## src/rtl/lenet_c3_weight_loader_if.sv

```systemverilog
// Byte-stream, write-strobe and status bundle between the C3 weight loader and its neighbours.
// The slave modport is the loader's view; the master modport is the stream source and C3 side.
interface lenet_c3_weight_loader_if #(
   parameter int WW = 8,
   parameter int GP = 6
);
   logic                 i_start;
   logic                 i_hold;
   logic                 i_valid;
   logic [WW-1:0]        i_tdata;
   logic                 o_ready;
   logic [GP-1:0]        o_W_en;
   logic signed [WW-1:0] o_Weight_1;
   logic signed [WW-1:0] o_Weight_2;
   logic signed [WW-1:0] o_Weight_3;
   logic signed [WW-1:0] o_Weight_4;
   logic signed [WW-1:0] o_Weight_5;
   logic signed [WW-1:0] o_Weight_6;
   logic [4:0]           o_W_addr;
   logic signed [WW-1:0] o_Bias;
   logic                 o_busy;
   logic                 o_done;
   logic                 o_err;

   modport slave (
      input  i_start, i_hold, i_valid, i_tdata,
      output o_ready, o_W_en, o_Weight_1, o_Weight_2, o_Weight_3, o_Weight_4, o_Weight_5,
             o_Weight_6, o_W_addr, o_Bias, o_busy, o_done, o_err
   );

   modport master (
      output i_start, i_hold, i_valid, i_tdata,
      input  o_ready, o_W_en, o_Weight_1, o_Weight_2, o_Weight_3, o_Weight_4, o_Weight_5,
             o_Weight_6, o_W_addr, o_Bias, o_busy, o_done, o_err
   );
endinterface

```

## src/rtl/lenet_c3_weight_loader.sv

```systemverilog
// C3 weight/bias loader: gathers one byte per lane, strobes all GP lanes at once per tap, then latches
// the bias. Define C3_WLOAD_CHECKSUM_EN to accept and verify a trailing 8-bit checksum byte.
module lenet_c3_weight_loader #(
   parameter int WW   = 8,
   parameter int GP   = 6,
   parameter int NTAP = 25
) (
   input  logic                      i_sclk,
   input  logic                      i_rst,
   lenet_c3_weight_loader_if.slave   bus
);

`ifdef C3_WLOAD_CHECKSUM_EN
   typedef enum logic [2:0] {S_IDLE, S_GATHER, S_WRITE, S_BIAS, S_CHECK, S_DONE} state_t;
   localparam state_t S_AFTER_BIAS = S_CHECK;
`else
   typedef enum logic [2:0] {S_IDLE, S_GATHER, S_WRITE, S_BIAS, S_DONE} state_t;
   localparam state_t S_AFTER_BIAS = S_DONE;
`endif

   localparam int            CW     = (GP > 1) ? $clog2(GP) : 1;
   localparam logic [CW-1:0] C_LAST = CW'(GP - 1);
   localparam logic [4:0]    A_LAST = 5'(NTAP - 1);

   state_t               r_state;
   state_t               w_next;
   logic                 w_accept;
   logic                 w_last_lane;
   logic                 w_strobe;
   logic                 w_ready_next;
   logic [WW-1:0]        w_lane [GP];
   logic [WW-1:0]        r_lane [GP];
   logic signed [WW-1:0] r_weight [GP];
   logic [CW-1:0]        r_c;
   logic [4:0]           r_a;
   logic [4:0]           r_addr;
   logic                 r_ready;
   logic                 r_strobe;
   logic                 r_busy;
   logic                 r_done;
   logic signed [WW-1:0] r_bias;
`ifdef C3_WLOAD_CHECKSUM_EN
   logic [WW-1:0]        r_sum;
   logic [WW-1:0]        r_bias_stage;
   logic                 r_err;
   logic                 w_chk_ok;

   assign w_chk_ok = (bus.i_tdata == r_sum);
`endif

   // Lane image including the byte being accepted this cycle, so the strobe can carry the full group.
   always_comb begin
      w_accept    = bus.i_valid & r_ready;
      w_last_lane = (r_c == C_LAST);
      for (int k = 0; k < GP; k++) begin
         w_lane[k] = (r_state == S_GATHER && w_accept && r_c == CW'(k)) ? bus.i_tdata : r_lane[k];
      end
   end

   always_comb begin
      w_next   = r_state;
      w_strobe = 1'b0;
      case (r_state)
         S_IDLE: begin
            if (bus.i_start) w_next = S_GATHER;
         end
         S_GATHER: begin
            if (w_accept && w_last_lane) begin
               w_next   = S_WRITE;
               w_strobe = ~bus.i_hold;
            end
         end
         S_WRITE: begin
            // r_strobe high means the strobe is on the wires this cycle; otherwise still held off.
            if (r_strobe) w_next = (r_a == A_LAST) ? S_BIAS : S_GATHER;
            else          w_strobe = ~bus.i_hold;
         end
         S_BIAS: begin
            if (w_accept) w_next = S_AFTER_BIAS;
         end
`ifdef C3_WLOAD_CHECKSUM_EN
         S_CHECK: begin
            if (w_accept) w_next = S_DONE;
         end
`endif
         S_DONE: begin
            w_next = S_IDLE;
         end
         default: begin
            w_next = S_IDLE;
         end
      endcase
   end

   always_comb begin
      w_ready_next = (w_next == S_GATHER) || (w_next == S_BIAS);
`ifdef C3_WLOAD_CHECKSUM_EN
      if (w_next == S_CHECK) w_ready_next = 1'b1;
`endif
   end

   always_ff @(posedge i_sclk) begin
      if (i_rst) begin
         r_state  <= S_IDLE;
         r_ready  <= 1'b0;
         r_strobe <= 1'b0;
         r_busy   <= 1'b0;
         r_done   <= 1'b0;
         r_a      <= '0;
         r_c      <= '0;
         r_addr   <= '0;
         r_bias   <= '0;
         for (int k = 0; k < GP; k++) r_weight[k] <= '0;
`ifdef C3_WLOAD_CHECKSUM_EN
         r_sum    <= '0;
         r_err    <= 1'b0;
`endif
      end else begin
         r_state  <= w_next;
         r_ready  <= w_ready_next;
         r_strobe <= w_strobe;
         r_busy   <= (w_next != S_IDLE);
         r_done   <= (w_next == S_DONE);

         if (r_state == S_IDLE && bus.i_start) begin
            r_a <= '0;
            r_c <= '0;
         end
         if (r_state == S_GATHER && w_accept) r_c <= w_last_lane ? '0 : r_c + 1'b1;
         if (r_state == S_WRITE && r_strobe)  r_a <= r_a + 1'b1;

         if (w_strobe) begin
            r_addr <= r_a;
            for (int k = 0; k < GP; k++) r_weight[k] <= $signed(w_lane[k]);
         end

`ifdef C3_WLOAD_CHECKSUM_EN
         if (r_state == S_IDLE && bus.i_start) begin
            r_sum <= '0;
            r_err <= 1'b0;
         end
         if (w_accept && (r_state == S_GATHER || r_state == S_BIAS)) r_sum <= r_sum + bus.i_tdata;
         // A bad checksum still finishes the load but leaves the previous bias in service.
         if (r_state == S_CHECK && w_accept) begin
            if (w_chk_ok) r_bias <= $signed(r_bias_stage);
            else          r_err  <= 1'b1;
         end
`else
         if (r_state == S_BIAS && w_accept) r_bias <= $signed(bus.i_tdata);
`endif
      end
   end

   always_ff @(posedge i_sclk) begin
      for (int k = 0; k < GP; k++) r_lane[k] <= w_lane[k];
`ifdef C3_WLOAD_CHECKSUM_EN
      if (r_state == S_BIAS && w_accept) r_bias_stage <= bus.i_tdata;
`endif
   end

   assign bus.o_ready    = r_ready;
   assign bus.o_W_en     = {GP{r_strobe}};
   assign bus.o_Weight_1 = r_weight[0];
   assign bus.o_Weight_2 = r_weight[1];
   assign bus.o_Weight_3 = r_weight[2];
   assign bus.o_Weight_4 = r_weight[3];
   assign bus.o_Weight_5 = r_weight[4];
   assign bus.o_Weight_6 = r_weight[5];
   assign bus.o_W_addr   = r_addr;
   assign bus.o_Bias     = r_bias;
   assign bus.o_busy     = r_busy;
   assign bus.o_done     = r_done;
`ifdef C3_WLOAD_CHECKSUM_EN
   assign bus.o_err      = r_err;
`else
   assign bus.o_err      = 1'b0;
`endif

endmodule

```

## src/flat_wrapper.sv

```systemverilog
// flat-port wrapper written by rule: the top's interface ports become plain ports
module lenet_c3_weight_loader_flat 
#(
   parameter int WW   = 8,
   parameter int GP   = 6,
   parameter int NTAP = 25
)
  (i_sclk, i_rst, bus_i_start, bus_i_hold, bus_i_valid, bus_i_tdata, bus_o_ready, bus_o_W_en, bus_o_Weight_1, bus_o_Weight_2, bus_o_Weight_3, bus_o_Weight_4, bus_o_Weight_5, bus_o_Weight_6, bus_o_W_addr, bus_o_Bias, bus_o_busy, bus_o_done, bus_o_err);
  lenet_c3_weight_loader_if #(.WW(WW), .GP(GP)) bus_i ();
  input  logic i_sclk;
  input  logic i_rst;
  input wire logic [$bits(bus_i.i_start)-1:0] bus_i_start;
  input wire logic [$bits(bus_i.i_hold)-1:0] bus_i_hold;
  input wire logic [$bits(bus_i.i_valid)-1:0] bus_i_valid;
  input wire logic [$bits(bus_i.i_tdata)-1:0] bus_i_tdata;
  output wire logic [$bits(bus_i.o_ready)-1:0] bus_o_ready;
  output wire logic [$bits(bus_i.o_W_en)-1:0] bus_o_W_en;
  output wire logic [$bits(bus_i.o_Weight_1)-1:0] bus_o_Weight_1;
  output wire logic [$bits(bus_i.o_Weight_2)-1:0] bus_o_Weight_2;
  output wire logic [$bits(bus_i.o_Weight_3)-1:0] bus_o_Weight_3;
  output wire logic [$bits(bus_i.o_Weight_4)-1:0] bus_o_Weight_4;
  output wire logic [$bits(bus_i.o_Weight_5)-1:0] bus_o_Weight_5;
  output wire logic [$bits(bus_i.o_Weight_6)-1:0] bus_o_Weight_6;
  output wire logic [$bits(bus_i.o_W_addr)-1:0] bus_o_W_addr;
  output wire logic [$bits(bus_i.o_Bias)-1:0] bus_o_Bias;
  output wire logic [$bits(bus_i.o_busy)-1:0] bus_o_busy;
  output wire logic [$bits(bus_i.o_done)-1:0] bus_o_done;
  output wire logic [$bits(bus_i.o_err)-1:0] bus_o_err;
  assign bus_i.i_start = bus_i_start;
  assign bus_i.i_hold = bus_i_hold;
  assign bus_i.i_valid = bus_i_valid;
  assign bus_i.i_tdata = bus_i_tdata;
  assign bus_o_ready = bus_i.o_ready;
  assign bus_o_W_en = bus_i.o_W_en;
  assign bus_o_Weight_1 = bus_i.o_Weight_1;
  assign bus_o_Weight_2 = bus_i.o_Weight_2;
  assign bus_o_Weight_3 = bus_i.o_Weight_3;
  assign bus_o_Weight_4 = bus_i.o_Weight_4;
  assign bus_o_Weight_5 = bus_i.o_Weight_5;
  assign bus_o_Weight_6 = bus_i.o_Weight_6;
  assign bus_o_W_addr = bus_i.o_W_addr;
  assign bus_o_Bias = bus_i.o_Bias;
  assign bus_o_busy = bus_i.o_busy;
  assign bus_o_done = bus_i.o_done;
  assign bus_o_err = bus_i.o_err;
  lenet_c3_weight_loader #(.WW(WW), .GP(GP), .NTAP(NTAP)) u_core (.i_sclk(i_sclk), .i_rst(i_rst), .bus(bus_i));
endmodule
```

## config.mk

```make
export PLATFORM = ihp-sg13g2
export DESIGN_NAME = lenet_c3_weight_loader_flat
export DESIGN_NICKNAME = d
export VERILOG_FILES = /design/src/rtl/lenet_c3_weight_loader_if.sv /design/src/rtl/lenet_c3_weight_loader.sv /design/src/flat_wrapper.sv
export SDC_FILE = /design/constraint.sdc
export NUM_CORES = 1
export LEC_CHECK = 0
export BUFFER_PORTS_ARGS = -buffer_cell sg13g2_buf_2
export CAP_MARGIN = 40
export CORE_ASPECT_RATIO = 0.5
export CORE_MARGIN = 25
export CORE_UTILIZATION = 50
export DETAILED_ROUTE_END_ITERATION = 8
export GPL_TIMING_DRIVEN = 0
export PLACE_DENSITY = 0.7
export SLEW_MARGIN = 20
export SYNTH_ARGS = -nofsm -noshare
export SYNTH_HDL_FRONTEND = slang
export SYNTH_SLANG_ARGS = --single-unit
```

## constraint.sdc

```tcl
create_clock -name i_sclk -period 1.6 [get_ports i_sclk]
set_input_delay 0.4 -clock i_sclk [delete_from_list [all_inputs] [get_ports i_sclk]]
set_output_delay 0.4 -clock i_sclk [all_outputs]
set_load 0.01 [all_outputs]
```

# --- Word level (Yosys, flattened, before mapping) ---
# Memories as Yosys holds them, arrays and structs flattened.
# Index checks and enable logic that the tools add are counted.
word_totals:
  ram_bits: 96
  ff_bits: 28
  memories: 2
  in_bits: 13
  out_inout_bits: 71
  elab_cells: 81
op_classes:
  add_sub_neg: 2
  n_reduce_logical: 17
  eq_ne: 12
  bitwise_logic: 8
  muxes: 31
mem_list:
  columns: ["memory", "depth", "width", "rd", "rd_ports_with_merged_regs", "write_ports", "line_no", "source"]
  rows:
  - ["u_core.r_lane", 6, 8, 6, 0, 6, "lenet_c3_weight_loader.sv:32", "logic [WW-1:0] r_lane [GP];"]
  - ["u_core.r_weight", 6, 8, 6, 0, 6, "lenet_c3_weight_loader.sv:33", "logic signed [WW-1:0] r_weight [GP];"]
ops:
  columns: ["op", "n"]
  rows:
  - ["$mux 8", 12]
  - ["$mux 3", 7]
  - ["$eq 3x2->1 const B", 5]
  - ["$pmux 3 s4", 1]
  - ["$logic_and 1x1->1", 11]
  - ["$mux 5", 2]
  - ["$eq 3x1->1 const B", 3]
  - ["$eq 3x3->1 const B", 3]
  - ["$mux 1", 7]
  - ["$logic_not 3->1", 2]
  - ["$or 1x1->1", 6]
  - ["$add 5x1->5 const B", 1]
  - ["$eq 5x5->1 const B", 1]
  - ["$reduce_bool 2->1", 2]
  - ["$add 3x1->3 const B", 1]
  - ["$reduce_bool 3->1", 1]
  - ["$mux 2", 1]
  - ["$pmux 1 s2", 1]
  - ["$and 1x1->1", 1]
  - ["$logic_or 1x1->1", 1]
  - ["$not 1->1", 1]

# --- Logic depth before layout (Yosys ltp) ---
# Gate-level depths: netlist (run 1).
depth:
  depth_word: 8
  ltp_mapped: 9
  ltp_nobuf: 4

# --- Worst setup path after synthesis (run 1) ---
# Ideal clock, no wire load.
synth_path:
  path_type: "input-to-reg"
  startpoint: "input bus_i_valid"
  endpoint: "memory u_core.r_weight[5][0] (netlist: u_core.r_weight[0][40])"
  setup_time_ps: 127
  stages: 9
  t_arrival_ps: 1195
  t_required_ps: 1473
  path_slack_ps: 278
  path_buffers: 5
  cell_sequence: "buf_8 > and2_1 > buf_2 > nand4_1 > buf_4 > a21o_1 > buf_8 > buf_8 > o21ai_1"
synth_lines:
  columns: ["item", "line_no", "source"]
  rows:
  - ["start: declaration", "flat_wrapper.sv:14", "input wire logic [$bits(bus_i.i_valid)-1:0] bus_i_valid;"]
  - ["end: declaration", "lenet_c3_weight_loader.sv:33", null]

==> results.txt, run 1 <==
- The total overflow left after global routing is 0.
* Minimum period implied by the final worst setup slack: 1.530 ns
- Finish-stage setup viols: 0
* Share of power burned in registers: between 40% and 50%
- The number of global-route vias before repair was 4609.
- Layout Cell Area excl Fill: 13480 um^2
* Most used cell, CP: buf_8
- Distinct cells, synth: 29
* Count of nets left with antenna violations after detail routing: 0
* Area Growth Syn to Fin: 35.03%
* DIE AREA: about 37000 um^2
- Via count of the routed design: 4480
- Master of the slowest instance on the critical path: dfrbpq_1
- Switching portion of total power: ~16%
- Post-synth top area cell: dfrbpq_1
* Headroom to the max-slew limit: 85.73%
- The tree is rooted in a buf_8.
- Initial detailed-routing violation count: about 290
* X dimension of the die: 249.9 um
- STA classifies the critical path endpoint as a register.
- Part of the power in combinational logic: 3.1%
- Number of sinks on the clock net: roughly 120
- Multi-input gate area in the final layout: approximately 2900 um^2
- Tightest hold margin: 0.2256 ns
- The first detailed-routing pass ran for 4 iterations.
* Number of antenna violations at the first check in global routing: 0
- Antenna diodes: 0
* Max-fanout violation count: 1
- The worst setup path is launched from a register.
- Static timing analysis puts the maximum clock frequency at roughly 650 MHz.
- After detailed placement, the total cell area comes to approximately 12000 um^2.
* Setup repair after global routing missed its margin: no
- For this run, the total global-route usage over all layers was measured as a little under 8%.
- In this run the worst hold path is classified as input port to register.
* Clock share of power: roughly 48%
- Data arrives at the worst endpoint at about 1.8 ns.
- In the synthesized netlist, the number of instances is around 540.
* Area used by sequential logic in the layout: about 6000 um^2
- Top cells by area, synth: dfrbpq_1, mux2_1, nand4_1
- For this design the ratio of total power to cell area is 637.9 nW/um^2.
- Max Cap Violations: 0
* Failing checks: max-fanout violations
* Internal power contribution: roughly 7200 uW
- After detailed routing, the number of remaining DRC violations is 0.
- Hold-fix buffers, CTS: 0
* Run status: finished with violations
* Number of endpoints with negative hold slack in the final report: 0
* Vertical die dimension: 149.9 um
- After detailed routing, the average wire length per cell comes to 25.84 um.
* Mean area per synthesized cell: ~18 um^2
- Setup Skew: approximately 0.011 ns
* Initial cell density of the core: a little over 50%
* Fraction of the cycle the final worst path needs: 95.62%
* Least-Margin Pin Slew: roughly 0.36 ns
* TritonCTS clock tree: done
- Switching power summed over all nets: 1367 uW
- The worst setup path is of the register to register kind.
- For this run, the number of Yosys warnings is 2.
- VDD IR max: 16610 uV
* Clock insertion delay at the later pin of the skew report: roughly 0.37 ns
- Maximum fanout along the worst path: 8
* IO Port Bufs: 80
* Data required, critical path: around 1.8 ns
- No sink is reached through more buffers than the 3 on the longest clock path.
- Share of the yosys chip area belonging to registers: 59.85%
* CTS Buf Count: 49
- In this run, synthesis produced a sequential element count of between 100 and 150.
* Share of final-layout standard cells stronger than drive strength 1: around a fifth
- Top-area cell type share of the netlist area: 59.85%
* Pleak: between 0.4 and 0.5 uW
- Netlist area before placement: roughly 10000 um^2
- Fill cells in the final layout number between 900 and 1k.
- Final net count: roughly 840
* Final number of max-transition violations: 0
- For this block, the routed nets add up to between 20 and 25 mm of wire.
- After clock tree synthesis, the clock-pin slew on the worst setup and hold paths is roughly 0.020 ns.
* Critical path cell sequence: buf_4 -> nand2b_2 -> buf_8 -> or4_1 -> buf_4 -> buf_8 -> a21o_1 -> buf_8 -> buf_8 -> buf_8 -> buf_4 -> o21ai_1
* Global-route wire length before repair: about 32 mm
- Entering global routing, the biggest net connects 17 pins.
* Slowest stage delay, CP: between 0.15 and 0.2 ns
- # rows: 26
* Tapcells: 0
- Pin placement for this block handled 84 I/O pins.
- HPWL reported at the end of detailed placement: roughly 16 mm
- Dividing the detail-routed via count by the number of cells gives roughly 5.4.
- Routability-driven placement finished with a final weighted congestion of about 0.49.
- CTS H-tree lvls: 5
* Core area: 19580 um^2
- Util after Layout: between 60% and 70%
cells in the mapped netlist (all sizes together):
cell type  count
dfrbpq       122
inv          105
nand4         60
o21ai         58
buf           52
mux2          42
a21oi         25
nand2         20
nor2          12
nor4          12
nand2b         5
nor3           5
a221oi         3
and2           3
nor2b          3
or4            3
a21o           2
nand3          2
or2            2
a22oi          1
and3           1
nand3b         1
or3            1
tiehi          1
tielo          1
path summary, 6_finish.rpt:
check	from	endpoint	slack, ns	cells after the start
min reg2reg	u_core.bus.o_W_addr[1]	u_core.bus.o_W_addr[1]	0.29	2
max reg2reg	u_core.r_state[2]	u_core.r_weight[0][33]	0.07	12
min	bus_i_tdata[2]	u_core.bus.o_Bias[2]	0.23	3
max	u_core.r_state[2]	u_core.r_weight[0][33]	0.07	12
power groups by stage:
stage | registers (uW) | logic (uW) | clock network [uW]
final | 4190 | 267 | 4150
after global routing | 4190 | 302 | 4340
after CTS | 4190 | 261 | 4160
after detailed placement | 4210 | 255 | 0
after global placement | 4210 | 244 | 0
after floorplan | 4210 | 184 | 0
layer usage:
layer   global-route usage [%]  vias up  wire (um)
Metal5                       0        -         50
Metal1                       -     2376          -
Metal3                   12.49       89       9453
Metal2                   19.19     2012      11330
Metal4                  0.1791        3        715
kinds of logic after synthesis:
kind of cell	count (synthesis)	synth area share (%)
muxes	42	7.631
buffers and inverters	157	11.23
DFF	122	59.85
other	2	0.1453
AOI/OAI and AO/OA	89	8.339
and+or+nand+nor	130	12.81
area by class of cell:
type	count	share of cell area, %
multi-input combinational	261	21.41
clock buffer	49	11.15
tie	123	6.620
clock inverter	6	0.2422
sequential	122	44.34
timing repair buffer	116	7.858
inverter	105	4.252
buffer	52	4.131
flip-flops by register name, summed over array words and instances (netlist names), 2 cells and up:
signal / count
u_core.r_weight: 48
u_core.r_state: 2
u_core.bus.o_Bias: 8
u_core.r_lane: 48
u_core.r_a: 5
u_core.r_c: 3
u_core.bus.o_W_addr: 5
layout by cell type, fill, tap and decap left out:
master / Yosys / layout
tiehi: 1 / 122
dfrbpq_1: 122 / 121
inv_1: 104 / 110
buf_2: 7 / 89
nand4_1: 60 / 60
buf_1: 32 / 59
o21ai_1: 58 / 58
buf_8: 7 / 43
mux2_1: 42 / 42
a21oi_1: 25 / 25
nand2_1: 20 / 20
buf_16: 0 / 16
nor4_1: 12 / 12
nor2_1: 12 / 12
buf_4: 6 / 10
nor3_1: 5 / 4
nand2b_1: 5 / 4
and2_1: 3 / 3
or4_1: 3 / 3
nor2b_1: 3 / 3
a221oi_1: 3 / 3
nand3_1: 2 / 2
or2_1: 2 / 2
a21o_1: 2 / 2
nor3_2: 0 / 1
inv_2: 1 / 1
or3_1: 1 / 1
nand2b_2: 0 / 1
nand3b_1: 1 / 1
and3_1: 1 / 1
a22oi_1: 1 / 1
tielo: 1 / 1
dfrbpq_2: 0 / 1
through the flow:
stage	cells	setup WS, ns	setup TNS [ns]	total power, uW
after floorplan	663	0.2779	0	4395
after global placement	743	0.1042	0	4457
after detailed placement	778	-0.4963	-18.59	4470
after CTS	833	-0.01088	-0.01088	8611
after global routing	834	0.00006040	0	8836
final	834	0.07012	0	8601
critical path, delay by kind of cell, from the launching register on:
| kind | cells | cell delay (ns) |
|---|---|---|
| simple gates | 2 | 0.28 |
| buf+inv | 8 | 0.69 |
| compound gates | 2 | 0.23 |
| flops | 1 | 0.18 |
timing repair:
action | 4_1_cts | 5_1_grt
gates cloned | 0 | 0
gates resized for setup | 12 | 10
setup buffers | 0 | 1
setup endpoints to repair | 44 | 36
pin swaps | 0 | 2
(Power assumes the default switching activity.)
==> inputs of run 2 (changes only) <==
--- a/config.mk
+++ b/config.mk
@@ -12,7 +12,7 @@
 export CORE_UTILIZATION = 50
 export DETAILED_ROUTE_END_ITERATION = 8
 export GPL_TIMING_DRIVEN = 0
-export PLACE_DENSITY = 0.7
+export PLACE_DENSITY = 0.78
 export SLEW_MARGIN = 20
 export SYNTH_ARGS = -nofsm -noshare
 export SYNTH_HDL_FRONTEND = slang
==> constraint.sdc (replaced) <==
create_clock -name i_sclk -period 1.9 [get_ports i_sclk]
set_input_delay 0.475 -clock i_sclk [delete_from_list [all_inputs] [get_ports i_sclk]]
set_output_delay 0.475 -clock i_sclk [all_outputs]
set_load 0.01 [all_outputs]
==> results.txt, run 2 (same netlist as run 1, synthesis figures left out) <==
- The number of nets in the finished design came to 842 (-0.12%).
* Achievable Freq: 566.6 MHz (-13%)
- The sum of negative setup slack came to 0 ns (unchanged).
- The run finished, with violations left.
- Cell Count, Final, Fillers Out: 833 (-0.12%)
- The hold-fix buffer count after cts was 0 (unchanged).
* Failing checks: max-fanout violations
- Headroom to the max-slew limit: 85.23% (-0.50 points)
* Fraction of the cycle the final worst path needs: 92.89% (-2.7 points)
* Total length of routed Metal4 wires: 954 um (+33%)
* Switching power summed over all nets: 1163 uW (-15%)
* Top Family by Delay on Critical Path: buffers and inverters
- Least-Margin Pin Slew: 0.3704 ns (+0.01266 ns)
- The pin count of the biggest net entering global routing is 17 (unchanged).
- Register clock-pin slew on the reported worst setup and hold paths: 0.02 ns (about the same)
* Average wire per standard cell: 27.06 um (+4.7%)
- Via count of the first global-routing pass: 4716 (+2.3%)
* Switching portion of total power: 16.03% (+0.14 points)
- HPWL reported at the end of detailed placement: 16.29 mm (+4.4%)
- Metal3 wire length: 9.198 mm (-2.7%)
- The final setup violation count was 0 (unchanged).
- Initial detailed-routing violation count: 303 (+6.3%)
- The number of setup buffers added after CTS came to 0 (unchanged).
* Setup repair after global routing missed its margin: no
- STA classifies the critical path startpoint as a register.
* Area Growth Syn to Fin: 34.07%
- The total routing resource utilization after global routing is 8.169% (+0.41 points).
- Setup Skew: 0.006271 ns (-0.004414 ns)
- The most numerous cell type found on the critical path is buf_2.
- The worst setup path is of the register to register kind.
- Pleak: 0.4955 uW (+2.7%)
* IO Port Bufs: 80 (unchanged)
* Max-fanout violation count: 1 (unchanged)
- TritonCTS clock tree: done
- Crit end category: register
- Core area: 19580 um^2 (unchanged)
- Detailed-routing iteration count for the pre-antenna-repair pass: 5 (+1)
- The largest stage delay on the critical path was 0.24 ns (+0.06 ns).
* Arrival time reported for the critical path endpoint: 1.99 ns (+0.24 ns)
- X dimension of the die: 249.9 um (unchanged)
- The number of buffers added by the clock tree synthesis step came to 49 (unchanged).
- The number of cells in the design after placement was 778 (unchanged).
* VDD IR max: 6090 uV (-63%)
* Antenna diodes: 0 (unchanged)
- Largest buffer count on any clock path: 3 (unchanged)
- The total congestion overflow after global routing came to 0 (unchanged).
- The required time at the endpoint of the critical path was 2.12 ns (+0.30 ns).
- In the layout the commonest cells are dfrbpq_1, tiehi, inv_1, buf_2, buf_1.
- The final count of pins violating max slew came to 0 (unchanged).
* Initial cell density of the core: 51.01% (unchanged)
- Master cell of the clock root buffer: buf_8
- Count of nets left with antenna violations after detail routing: 0 (unchanged)
- Clock share of power: 48.2% (about the same)
- The final routed DRC violation total came to 0 (unchanged).
* Vertical die dimension: 149.9 um (unchanged)
- Number of endpoints with negative hold slack in the final report: 0 (unchanged)
- Part of the power in combinational logic: 3.2% (about the same)
- The count of buffering cells on the critical path with inverters included came to 7 (-1).
- The number of instances resized during post-cts repair is 1 (-11).
* Critical path cell sequence: and2_1 -> buf_2 -> nand4_1 -> buf_4 -> buf_2 -> a21o_1 -> buf_8 -> buf_2 -> buf_8 -> buf_1 -> o21ai_1
- Maximum fanout along the worst path: 8 (unchanged)
- Number of antenna violations at the first check in global routing: 0 (unchanged)
- The total vias in the final route was 4706 (+5.0%).
- Internal power contribution: 6091 uW (-16%)
- Pwr dens: 541.8 nW/um^2 (-15%)
- The final critical-path required period was 1.765 ns (+0.2350 ns).
* # rows: 26 (unchanged)
- The slowest stage of the critical path is the dfrbpq_1 cell.
* Global-route wire length before repair: 33.86 mm (+4.7%)
- Share of final-layout standard cells stronger than drive strength 1: 18.49% (-0.94 points)
- The clock latency on the worst-skew pair was 0.37 ns (about the same).
- Num ports: 84 (unchanged)
- Max Cap Violations: 0 (unchanged)
- The maximum level of the CTS H-tree is 5 (unchanged).
- The total number of tap cells came to 0 (unchanged).
- Detailed-routing wirelength on Metal2: 12.37 mm (+9.1%)
- Vias per inst: 5.649 (+5.2%)
* DIE AREA: 37460 um^2 (unchanged)
- The sequential group share of total power is 48.6% (about the same).
- The overall routed net length is 22.54 mm (+4.6%).
- Weighted congestion at the end of routability-driven global placement: 0.4940 (+0.37%)
* Number of sinks on the clock net: 122 (unchanged)
- The min-delay analysis places its worst path in the category input port to register.
run 2: cell count changes in the layout (fill, tap and decap cells not counted), sizes merged:
cell / previous run / this run
buf: 217 / 216
run 2: final timing paths:
kind,startpoint,to,slack [ns],cells past startpoint
max,u_core.bus.o_ready,u_core.r_weight[0][42],0.14,11
min reg2reg,u_core.r_weight[0][22],u_core.r_weight[0][22],0.29,2
min,bus_i_tdata[0],u_core.bus.o_Bias[0],0.29,3
max reg2reg,u_core.bus.o_ready,u_core.r_weight[0][42],0.14,11
run 2: routing by layer:
| layer | vias up | track usage (%) | part of all wire (%) |
|---|---|---|---|
| Metal5 | - | 0 | 0.089 |
| Metal4 | 2 | 0.1313 | 4.2 |
| Metal3 | 189 | 12.05 | 41 |
| Metal2 | 2161 | 21.68 | 55 |
| Metal1 | 2354 | - | - |
run 2: area by class of cell:
cell class              count  area, um^2
multi-input cells         261        2874
inverters                 105       573.4
tie cells                 123       892.7
plain buffers              52       547.9
clock buffers              49        1504
repair buffers            115       987.0
fillers                   866        6189
flip-flops and latches    122        5977
clock inverters             6       32.66
run 2: worst register-to-register path, delay by kind of cell, from the launching register on:
family | cells | stage delay [ns]
and+or+nand+nor | 2 | 0.24
buffers and inverters | 7 | 0.86
AOI/OAI and AO/OA | 2 | 0.29
DFF | 1 | 0.24
run 2: power groups by stage:
| stage | Combinational (uW) | Clock (uW) | Sequential (uW) |
|---|---|---|---|
| after floorplan | 155 | 0 | 3550 |
| after global placement | 205 | 0 | 3550 |
| after detailed placement | 215 | 0 | 3550 |
| after CTS | 220 | 3510 | 3530 |
| after global routing | 258 | 3670 | 3530 |
| final | 230 | 3500 | 3530 |
run 2: stage by stage:
step | cell area [um^2] | worst slack, ns | util (%) | hold WS, ns | power, uW
after detailed placement | 11840 | -0.2620 | 60.50 | 0.2847 | 3766
final | 13390 | 0.1351 | 68.39 | 0.2899 | 7254
after floorplan | 10860 | 0.5029 | - | 0.2946 | 3701
after CTS | 13380 | 0.06982 | 68.36 | 0.2793 | 7252
after global routing | 13390 | 0.02255 | 68.39 | 0.2661 | 7454
after global placement | 11590 | 0.3335 | 59.20 | 0.2796 | 3753
==> inputs of run 3 (changes only) <==
==> constraint.sdc (replaced) <==
create_clock -name i_sclk -period 1.9 [get_ports i_sclk]
set_input_delay 0 -clock i_sclk [delete_from_list [all_inputs] [get_ports i_sclk]]
set_output_delay 0 -clock i_sclk [all_outputs]
set_load 0.01 [all_outputs]
==> results.txt, run 3 (same netlist as run 1, synthesis figures left out) <==
* Part of the power in combinational logic: 3.4% (+0.2 points)
- Worst-case reg-to-reg path depth: 11 (unchanged)
- Run status: finished with violations
- The total number of tap cells came to 0 (unchanged).
- The total congestion overflow after global routing was 0 (unchanged).
- The floorplan die height was 149.9 um (unchanged).
- The largest vdd supply drop came to 6086 uV (about the same).
* Achievable Freq: 565.6 MHz (-0.19%)
* Crit end category: register
- The CTS clock-pin slew for the worst setup and hold paths came to 0.02 ns (about the same).
* Master cell of the clock root buffer: buf_8
- Finish-stage setup viols: 0 (unchanged)
- Most heavily used metal layer in global routing: Metal2
* IO Port Bufs: 80 (unchanged)
- TritonCTS built the clock tree.
* Setup repair after global routing missed its margin: no
- Origin of the worst setup path: u_core.bus.o_ready
- Weighted congestion at the end of routability-driven global placement: 0.4940 (unchanged)
* CTS Buf Count: 49 (unchanged)
- The number of setup buffers added after CTS is 0 (unchanged).
- The final critical-path required period came to 1.768 ns (+0.003300 ns).
- Arrival time reported for the critical path endpoint: 1.99 ns (about the same)
- Clock share of power: 48.1% (about the same)
* Master of the slowest instance on the critical path: dfrbpq_1
* Metal4 global-route usage: 0.1313% (unchanged)
* HPWL reported at the end of detailed placement: 16.29 mm (unchanged)
- The overall routed net length came to 22.78 mm (+1.1%).
- The number of nets in the finished design was 854 (+1.4%).
- The reported max-cap violation count came to 0 (unchanged).
- Setup Skew: 0.005531 ns (-0.0007404 ns)
- Class of the most critical setup path: register to register
- Headroom to the max-slew limit: 84.94% (-0.29 points)
* Largest buffer count on any clock path: 3 (unchanged)
* CTS H-tree lvls: 5 (unchanged)
- The residual antenna-violating net count after detailed routing came to 0 (unchanged).
- The largest fanout of any net on the critical path came to 8 (unchanged).
- The net switching power is 1164 uW (+0.11%).
- The first-pass GRT wire length is 34.21 mm (+1.0%).
* Reg-to-reg critical path endpoint: u_core.r_weight[0][42]
- Commonest cells after routing, fill and taps aside: dfrbpq_1, tiehi, inv_1, buf_2, buf_1
- Initial cell density of the core: 51.01% (unchanged)
- Share of final-layout standard cells stronger than drive strength 1: 18.22% (-0.26 points)
* Number of antenna violations at the first check in global routing: 0 (unchanged)
* Vias per inst: 5.626 (-0.41%)
* Hold Path Sink: u_core.bus.o_Bias[4]
- HP Start: bus_i_tdata[4]
- The count of endpoints failing hold in the final timing report came to 0 (unchanged).
- The area of combinational cells with multiple inputs was 2874 um^2 (unchanged).
- Switching portion of total power: 16.02% (about the same)
- Share of power burned in registers: 48.5% (about the same)
- The setup slack of the worst register-to-register path came to 0.13 ns (about the same).
- The fraction of the cycle the final worst path needs was 93.06% (+0.17 points).
* Pwr dens: 535.0 nW/um^2 (-1.3%)
- Launch instance of the worst register-to-register path: u_core.bus.o_ready
* Launching element type of the critical path: register
- The final cell area excluding filler cells came to 13580 um^2 (+1.5%).
- The largest stage delay on the critical path came to 0.24 ns (about the same).
- The sequential cell area was 5977 um^2 (unchanged).
* Global-route Metal3 utilization: 12.05% (unchanged)
- X dimension of the die: 249.9 um (unchanged)
* Clock insertion delay at the later pin of the skew report: 0.37 ns (about the same)
* Via count of the routed design: 4754 (+1.0%)
- Core area: 19580 um^2 (unchanged)
- The sum of negative setup slack is 0 ns (unchanged).
- The number of cells on the worst hold path came to 4 (+1).
* # rows: 26 (unchanged)
- The internal power component is 6103 uW (+0.20%).
- Most used cell, CP: buf_2
- Cell area after placement: 11840 um^2 (unchanged)
- The actual slew at the worst max-slew pin was 0.3776 ns (+0.007240 ns).
* Number of sinks on the clock net: 122 (unchanged)
* Detailed-routing iteration count for the pre-antenna-repair pass: 5 (unchanged)
- Data required, critical path: 2.12 ns (about the same)
* Pin count of the biggest net entering global routing: 17 (unchanged)
* Antenna diodes: 0 (unchanged)
- The fraction of Metal2 tracks used by global routing is 21.99% (+0.31 points).
- Initial detailed-routing violation count: 296 (-2.3%)
- Path type of the worst min-delay path: input port to register
- Pleak: 0.4884 uW (-1.4%)
- The number of I/O pins was 84 (unchanged).
- The number of max-fanout violations in the final report was 1 (unchanged).
- The number of global-route vias before repair was 4780 (+1.4%).
- The final count of pins violating max slew is 0 (unchanged).
* Critical path cell sequence: and2_1 -> buf_2 -> nand4_1 -> buf_4 -> buf_2 -> a21o_1 -> buf_8 -> buf_2 -> buf_8 -> buf_1 -> o21ai_1
* DIE AREA: 37460 um^2 (unchanged)
* Fillers: 849 (-2.0%)
- Failing checks: max-fanout violations
- The final routed DRC violation total is 0 (unchanged).
- The area growth from synthesis to layout is 36.03%.
- Aggregate global-route resource usage: 8.236% (+0.068 points)
- Average wire per standard cell: 26.96 um (-0.38%)
run 3: stage by stage:
| step | setup WS (ns) | hold slack (ns) | cells | total power (uW) | utilization, % |
|---|---|---|---|---|---|
| after floorplan | 0.7405 | 0.1058 | 663 | 3701 | - |
| after global placement | 0.6090 | 0.1784 | 743 | 3753 | 59.20 |
| after detailed placement | 0.003347 | 0.1857 | 778 | 3766 | 60.50 |
| after CTS | 0.06982 | 0.1798 | 845 | 7267 | 69.36 |
| after global routing | 0.02362 | 0.1769 | 845 | 7468 | 69.39 |
| final | 0.1318 | 0.1950 | 845 | 7268 | 69.39 |
run 3: power groups by stage:
| stage | Combinational [uW] | Clock (uW) | Sequential (uW) |
|---|---|---|---|
| final | 245 | 3500 | 3530 |
| after global placement | 205 | 0 | 3550 |
| after floorplan | 155 | 0 | 3550 |
| after global routing | 274 | 3660 | 3530 |
| after CTS | 235 | 3510 | 3530 |
| after detailed placement | 215 | 0 | 3550 |
run 3: worst max-delay path: cells and delay by family, from the launching register on:
family | cells | cell delay (ns)
AOI/OAI and AO/OA | 2 | 0.30
DFF | 1 | 0.24
and+or+nand+nor | 2 | 0.24
buffers and inverters | 7 | 0.85
run 3: routing by layer:
metal	vias to the layer above	wire, um
Metal5	-	35
Metal4	2	877
Metal3	179	9242
Metal2	2190	12620
Metal1	2383	-
run 3: worst max-delay path by stage:
stage	end	slack [ns]
2_1_floorplan	u_core.r_weight[0][40]	0.74
3_3_place_gp	u_core.r_weight[0][22]	0.61
3_5_place_dp	u_core.bus.o_W_addr[4]	0.003
4_1_cts	u_core.r_weight[0][32]	0.07
5_1_grt	u_core.r_weight[0][41]	0.02
6_report	u_core.r_weight[0][42]	0.13
run 3: repair_timing:
| action | in CTS | in global routing |
|---|---|---|
| hold buffers | 12 | 0 |
| endpoints found under the hold margin | 14 | 0 |
| setup endpoints to repair | 20 | 22 |
| gates resized for setup | 1 | 3 |
| pin swaps | 0 | 0 |
run 3: cell type report:
cell class / instances / share of cell area, %
clock inverter: 6 / 0.2404
multi-input combinational: 261 / 21.16
timing repair buffer: 127 / 8.708
tie: 123 / 6.571
sequential: 122 / 44.00
buffer: 52 / 4.034
inverter: 105 / 4.221
clock buffer: 49 / 11.07
